File: src/rtl/instr_enc_pkg.sv
// instr_enc_pkg
//   Shared types and constants for the instruction encoder/loader:
//   FSM state encoding, op/cond field codes that the loader treats as
//   illegal, sticky error-bit positions and the field-to-word encoder.
package instr_enc_pkg;

  typedef enum logic [1:0] {
    IDLE  = 2'd0,
    RUN   = 2'd1,
    DRAIN = 2'd2,
    DONE  = 2'd3
  } state_t;

  localparam logic [1:0] OP_DP  = 2'b00;
  localparam logic [1:0] OP_MEM = 2'b01;
  localparam logic [1:0] OP_BR  = 2'b10;
  localparam logic [1:0] OP_ILL = 2'b11;

  localparam logic [3:0] COND_NV = 4'b1111;

  localparam int ERR_OP   = 0;
  localparam int ERR_COND = 1;
  localparam int ERR_OVF  = 2;
  localparam int ERR_W    = 3;

  // All formats share one layout; a branch's imm24 is simply the
  // concatenation of funct[3:0], rn, rd and src2.
  function automatic logic [31:0] encode_word(
    input logic [3:0]  cond,
    input logic [1:0]  op,
    input logic [5:0]  funct,
    input logic [3:0]  rn,
    input logic [3:0]  rd,
    input logic [11:0] src2
  );
    return {cond, op, funct, rn, rd, src2};
  endfunction

endpackage

File: src/rtl/instr_fifo.sv
// instr_fifo
//   Synchronous FIFO, DEPTH entries (power of 2) of DATA_W bits.
//   Ports:
//     clk, rst_n     clock, async active-low reset (pointers/count only)
//     push, din      write an entry (ignored when full)
//     pop            discard head entry (ignored when empty)
//     dout           current head entry
//     full, empty    occupancy flags
//     count          current occupancy, 0..DEPTH
module instr_fifo #(
  parameter  int DATA_W = 32,
  parameter  int DEPTH  = 4,
  localparam int PTR_W  = $clog2(DEPTH)
) (
  input  logic              clk,
  input  logic              rst_n,
  input  logic              push,
  input  logic              pop,
  input  logic [DATA_W-1:0] din,
  output logic [DATA_W-1:0] dout,
  output logic              full,
  output logic              empty,
  output logic [PTR_W:0]    count
);

  logic [DATA_W-1:0] mem [DEPTH];
  logic [PTR_W-1:0]  wr_ptr;
  logic [PTR_W-1:0]  rd_ptr;
  logic              push_ok;
  logic              pop_ok;

  assign full    = (count == (PTR_W+1)'(DEPTH));
  assign empty   = (count == '0);
  assign push_ok = push && !full;
  assign pop_ok  = pop && !empty;
  assign dout    = mem[rd_ptr];

  always_ff @(posedge clk or negedge rst_n) begin
    if (!rst_n) begin
      wr_ptr <= '0;
      rd_ptr <= '0;
      count  <= '0;
    end else begin
      if (push_ok) wr_ptr <= wr_ptr + PTR_W'(1);
      if (pop_ok)  rd_ptr <= rd_ptr + PTR_W'(1);
      case ({push_ok, pop_ok})
        2'b10:   count <= count + (PTR_W+1)'(1);
        2'b01:   count <= count - (PTR_W+1)'(1);
        default: count <= count;
      endcase
    end
  end

  always_ff @(posedge clk) begin
    if (push_ok) mem[wr_ptr] <= din;
  end

endmodule

File: src/rtl/instr_encoder_loader.sv
// instr_encoder_loader
//   Encodes ARMv4 instruction field sets into 32-bit words and writes them
//   sequentially into instruction memory starting at a programmable base.
//   Ports:
//     clk, rst_n                 clock, async active-low reset
//     start, base_addr           open a load session (IDLE only) at base_addr
//     in_valid/in_ready/in_last  field-set stream handshake, last marks end
//     in_cond..in_src2           instruction fields, bits 31:28 .. 11:0
//     mem_we/mem_addr/mem_wdata  imem write request, held while mem_ready=0
//     mem_ready                  imem accepts the write this cycle
//     busy                       session in progress
//     done                       one-cycle pulse when the session ends
//     word_count                 words written this session
//     err                        sticky: [0] op==11, [1] cond==NV, [2] overflow
module instr_encoder_loader
  import instr_enc_pkg::*;
#(
  parameter  int ADDR_W    = 12,
  parameter  int DEPTH     = 4,
  parameter  int MAX_WORDS = 256,
  localparam int WC_W      = $clog2(MAX_WORDS) + 1,
  localparam int OCC_W     = $clog2(DEPTH) + 1
) (
  input  logic              clk,
  input  logic              rst_n,
  input  logic              start,
  input  logic [ADDR_W-1:0] base_addr,
  input  logic              in_valid,
  output logic              in_ready,
  input  logic              in_last,
  input  logic [3:0]        in_cond,
  input  logic [1:0]        in_op,
  input  logic [5:0]        in_funct,
  input  logic [3:0]        in_rn,
  input  logic [3:0]        in_rd,
  input  logic [11:0]       in_src2,
  output logic              mem_we,
  output logic [ADDR_W-1:0] mem_addr,
  output logic [31:0]       mem_wdata,
  input  logic              mem_ready,
  output logic              busy,
  output logic              done,
  output logic [WC_W-1:0]   word_count,
  output logic [ERR_W-1:0]  err
);

  state_t            state;
  logic [ADDR_W-1:0] addr_q;
  logic [31:0]       head;
  logic              full;
  logic              empty;
  logic [OCC_W-1:0]  occ;
  logic              xfer;
  logic              bad_op;
  logic              bad_cond;
  logic              at_limit;
  logic              push;
  logic              pop;
  logic [WC_W:0]     total;

  // ---- accept stage: handshake, legality and overflow screening ----
  assign in_ready = (state == RUN) && !full;
  assign xfer     = in_valid && in_ready;
  assign bad_op   = (in_op == OP_ILL);
  assign bad_cond = (in_cond == COND_NV);

  // Words already written plus words still queued; once this reaches
  // MAX_WORDS any further legal word would overrun the session budget.
  assign total    = (WC_W+1)'(word_count) + (WC_W+1)'(occ);
  assign at_limit = (total >= (WC_W+1)'(MAX_WORDS));
  assign push     = xfer && !bad_op && !bad_cond && !at_limit;

  instr_fifo #(
    .DATA_W (32),
    .DEPTH  (DEPTH)
  ) u_fifo (
    .clk   (clk),
    .rst_n (rst_n),
    .push  (push),
    .pop   (pop),
    .din   (encode_word(in_cond, in_op, in_funct, in_rn, in_rd, in_src2)),
    .dout  (head),
    .full  (full),
    .empty (empty),
    .count (occ)
  );

  // ---- write stage: FIFO head to imem ----
  assign mem_we    = !empty && ((state == RUN) || (state == DRAIN));
  assign pop       = mem_we && mem_ready;
  assign mem_addr  = addr_q;
  // Stale storage is never exposed; the port reads zero whenever idle.
  assign mem_wdata = empty ? 32'h0 : head;
  assign busy      = (state != IDLE);

  always_ff @(posedge clk or negedge rst_n) begin
    if (!rst_n) begin
      state      <= IDLE;
      done       <= 1'b0;
      addr_q     <= '0;
      word_count <= '0;
      err        <= '0;
    end else begin
      done <= 1'b0;
      case (state)
        IDLE: begin
          if (start) begin
            state      <= RUN;
            addr_q     <= base_addr & ~ADDR_W'(3);
            word_count <= '0;
            err        <= '0;
          end
        end
        RUN: begin
          if (xfer && in_last) state <= DRAIN;
        end
        DRAIN: begin
          if (empty) begin
            state <= DONE;
            done  <= 1'b1;
          end
        end
        DONE: begin
          state <= IDLE;
        end
        default: state <= IDLE;
      endcase

      if (pop) begin
        word_count <= word_count + WC_W'(1);
        addr_q     <= addr_q + ADDR_W'(4);
      end

      if (xfer) begin
        if (bad_op)   err[ERR_OP]   <= 1'b1;
        if (bad_cond) err[ERR_COND] <= 1'b1;
        if (!bad_op && !bad_cond && at_limit) err[ERR_OVF] <= 1'b1;
      end
    end
  end

endmodule

File: config.mk
export PLATFORM = ihp-sg13g2
export DESIGN_NAME = instr_encoder_loader
export DESIGN_NICKNAME = d
export VERILOG_FILES = /design/src/rtl/instr_enc_pkg.sv /design/src/rtl/instr_fifo.sv /design/src/rtl/instr_encoder_loader.sv
export SDC_FILE = /design/constraint.sdc
export NUM_CORES = 1
export LEC_CHECK = 0
export ABC_CLOCK_PERIOD_IN_PS = 4000
export BUFFER_PORTS_ARGS = -buffer_cell sg13g2_buf_2
export CORE_MARGIN = 18
export CORE_UTILIZATION = 47
export CTS_BUF_LIST = sg13g2_buf_8 sg13g2_buf_16
export DETAILED_ROUTE_END_ITERATION = 12
export GPL_TIMING_DRIVEN = 0
export PLACE_DENSITY = 0.69
export SETUP_SLACK_MARGIN = 0.05
export SYNTH_ARGS = -nofsm -noshare
export SYNTH_HDL_FRONTEND = slang
export SYNTH_SLANG_ARGS = --single-unit
File: constraint.sdc
create_clock -name clk -period 4 [get_ports clk]
set_clock_uncertainty 0.1 [all_clocks]
set_input_delay 0.6 -clock clk [delete_from_list [all_inputs] [get_ports clk]]
set_output_delay 0.6 -clock clk [all_outputs]
set_load 0.005 [all_outputs]
==> out/results.ini <==
[critical_path]
worstSetupStartpointType = flip-flop
critPathCaptureType = output port
worst_ep_arrival_time_ns = 1.89
criticalPathCategory = reg2out
crit_fanout = 8
crit_required_ns = 3.30

[sta]
post-route-min-period_ns = 2.59
report.final.setup_viol = 0
worst-slew-pin-transition_ns = 0.469
totalNegativeSetupSlack_ns = 0
rsz0062_at_grt = no
max_freq_mhz = 387
period_utilization_post_route_pct = 64.6
hold_viol_final = 0
drv_fanout = 1
final-max-slew-violation-count = 0
layout_setup_ws_ns = 1.41
maxSlewHeadroom_pct = 81.3

[routing]
drc_errors = 0
num_vias = 4991
dr_wl_metal3_um = 11400
drt.antenna.violating_nets = 0
drt-total-wl_um = 25500
viasPerCell = 5.66
metal4RoutedLength_um = 293
wire_per_inst_um = 28.9
metal2_length_um = 13800
dr.first_iter.drc_count = 163
drt-pass1-iter-count = 4

[logic_synthesis]
synth.cell_area_um2 = 13900
biggest_area_consumer_among_synthesized_cells = dfrbpq_1
yosysUniqueCellTypes = 35
synth_top_area_share_pct = 56.5
synth.yosys.warnings = 1
synth_sequential_area_ratio_pct = 56.5
syn-instance-count = 564
avgSynthCellArea_um2 = 24.6
yosys_register_bits = 160
ys_top_cells_by_area = dfrbpq_1 (57%), mux2_1 (17%), mux4_1 (8.8%)
synthFlopType = dfrbpq_1
yosysMostFrequentCell = dfrbpq_1
synth_top_cells_by_count = dfrbpq_1 (160), mux2_1 (129), nor2b_1 (34)

[place]
place_worst_setup_slack_ns = 1.58
io_buffers = 105
finalWeightedCongestion = 0.497
dpl.hpwl_um = 19200

[clock_network]
cts.path.max_buffers = 3
tritoncts = done
holdBufCountCts = 0
clkLatencyLatePin_ns = 0.37
cts.clk_slew.worst_paths_ns = 0.03
cts_root_buffer = buf_8
cts_max_level = 5
clock_sinks = 160
post_cts_resize_count = 0
tritoncts.num_buffers = 49
cts_post_setup_buffers_inserted = 0

[floorplan]
die_width_um = 208
dieHeight_um = 208
effective_utilization_at_floorplan_pct = 47.6
nWellTaps = 0
dieArea_um2 = 43200
placementRows = 45
floorplan.io_pins = 110
core-area_um2 = 29100

[global_routing]
combined_global_route_utilization_of_all_metal_layers_pct = 7.98
grt_pass1_wl_um = 39000
grt_start_max_net_pins = 17
first_global_vias = 5582
antenna_found_initial = 0
grt_overflow_total = 0

[layout]
layout.nets = 934
flow.area_growth_from_synthesis_pct = 26.3
final_layout_size_suffix_gt1_share_pct = 21.1
antenna_cells = 0

[hold_path]
holdCritPathClass = reg2reg

[run_status]
status = finished with violations
failed_checks = fanout limit

[job]
drv_cap = 0

[power_and_ir_drop]
power_density_nw_per_um2 = 413
ir_worst_vdd_uv = 9910
leakagePower_uw = 0.863

-- where the power goes --
group	switching [uW]	total, uW	internal, uW
Sequential	259	3430	3170
Combinational	800	2090	1290
Clock	531	1720	1180
Total	1590	7230	5640
-- worst paths after layout --
path / from / to / slack [ns] / cells past startpoint
max: u_fifo.rd_ptr[0]$_DFFE_PN0P_ / mem_wdata[7] / 1.41 / 6
min: err[1]$_DFF_PN0_ / err[1]$_DFF_PN0_ / 0.19 / 2
max reg2reg: u_fifo.count[0]$_DFFE_PN0P_ / u_fifo.mem[3][22]$_DFFE_PP_ / 1.81 / 10
min reg2reg: err[1]$_DFF_PN0_ / err[1]$_DFF_PN0_ / 0.19 / 2
max in group asynchronous: rst_n / word_count[0]$_DFFE_PN0P_ / 2.77 / 4
min in group asynchronous: rst_n / word_count[7]$_DFFE_PN0P_ / 0.44 / 2
-- cell families after synthesis --
| family | Yosys count | share of synthesized area (%) |
|---|---|---|
| other cells | 2 | 0.105 |
| xor+xnor | 9 | 0.942 |
| mux | 163 | 26.0 |
| buf+inv | 60 | 4.96 |
| simple gates | 124 | 8.15 |
| compound gates | 46 | 3.37 |
| flops | 160 | 56.5 |
-- routing by layer --
metal | track usage [%] | share of wire [%] | up-vias
Metal1 | - | - | 2691
Metal2 | 19.8 | 54 | 2238
Metal4 | 0 | 1.1 | 0
Metal3 | 12.9 | 45 | 62
Metal5 | 0 | 0 | -
-- sequential cells by signal, summed over array words and instances, names as in the netlist --
register and cells:
u_fifo.count 3, state 2, err 3, u_fifo.rd_ptr 2, mem_addr 10, u_fifo.mem 128
u_fifo.wr_ptr 2, word_count 9, done 1
-- final cells by class --
| cell class | count | area (um2) |
|---|---|---|
| Tie cell | 130 | 943 |
| Buffer | 48 | 622 |
| Sequential cell | 160 | 7840 |
| Fill cell | 1438 | 11600 |
| Timing Repair Buffer | 141 | 1210 |
| Clock buffer | 49 | 1500 |
| Multi-Input combinational cell | 342 | 5330 |
| Inverter | 12 | 65.3 |
-- stage by stage --
step                total power [uW]  instance area, um2  instances  hold WS [ns]  utilization [%]
finish                          7230               17500        882         0.194             60.1
global route                    7580               17500        882         0.212             60.1
CTS                             7300               17500        882         0.199             60.1
floorplan                       4820               14800        692         0.170                -
detailed placement              5570               16000        833         0.191             54.9
global placement                5450               15800        797         0.183             54.0
-- cell usage in the layout, fill, tap and decap left out, drive strengths merged, types with 3 or more instances in the layout --
| cell type | netlist | layout |
|---|---|---|
| nand3b | 3 | 3 |
| xor2 | 4 | 4 |
| nor2 | 18 | 18 |
| nand2 | 20 | 20 |
| a21oi | 11 | 11 |
| nand2b | 5 | 5 |
| mux4 | 32 | 32 |
| nand4 | 10 | 10 |
| nor4 | 3 | 3 |
| a221oi | 4 | 4 |
| and2 | 3 | 3 |
| a21o | 4 | 4 |
| tiehi | 1 | 128 |
| nor2b | 34 | 34 |
| nand3 | 12 | 12 |
| xnor2 | 5 | 5 |
| dfrbpq | 160 | 160 |
| buf | 48 | 238 |
| inv | 12 | 12 |
| and3 | 5 | 5 |
| mux2 | 131 | 131 |
| nor3 | 7 | 7 |
| o21ai | 25 | 25 |
-- worst max-delay path: stages (launching register included) --
cell and delay [ns]:
dfrbpq_1 0.16, buf_1 0.24, buf_1 0.23, buf_1 0.39
mux4_1 0.33, nor2b_1 0.08, buf_2 0.09
Power figures use the tool's default switching activity.
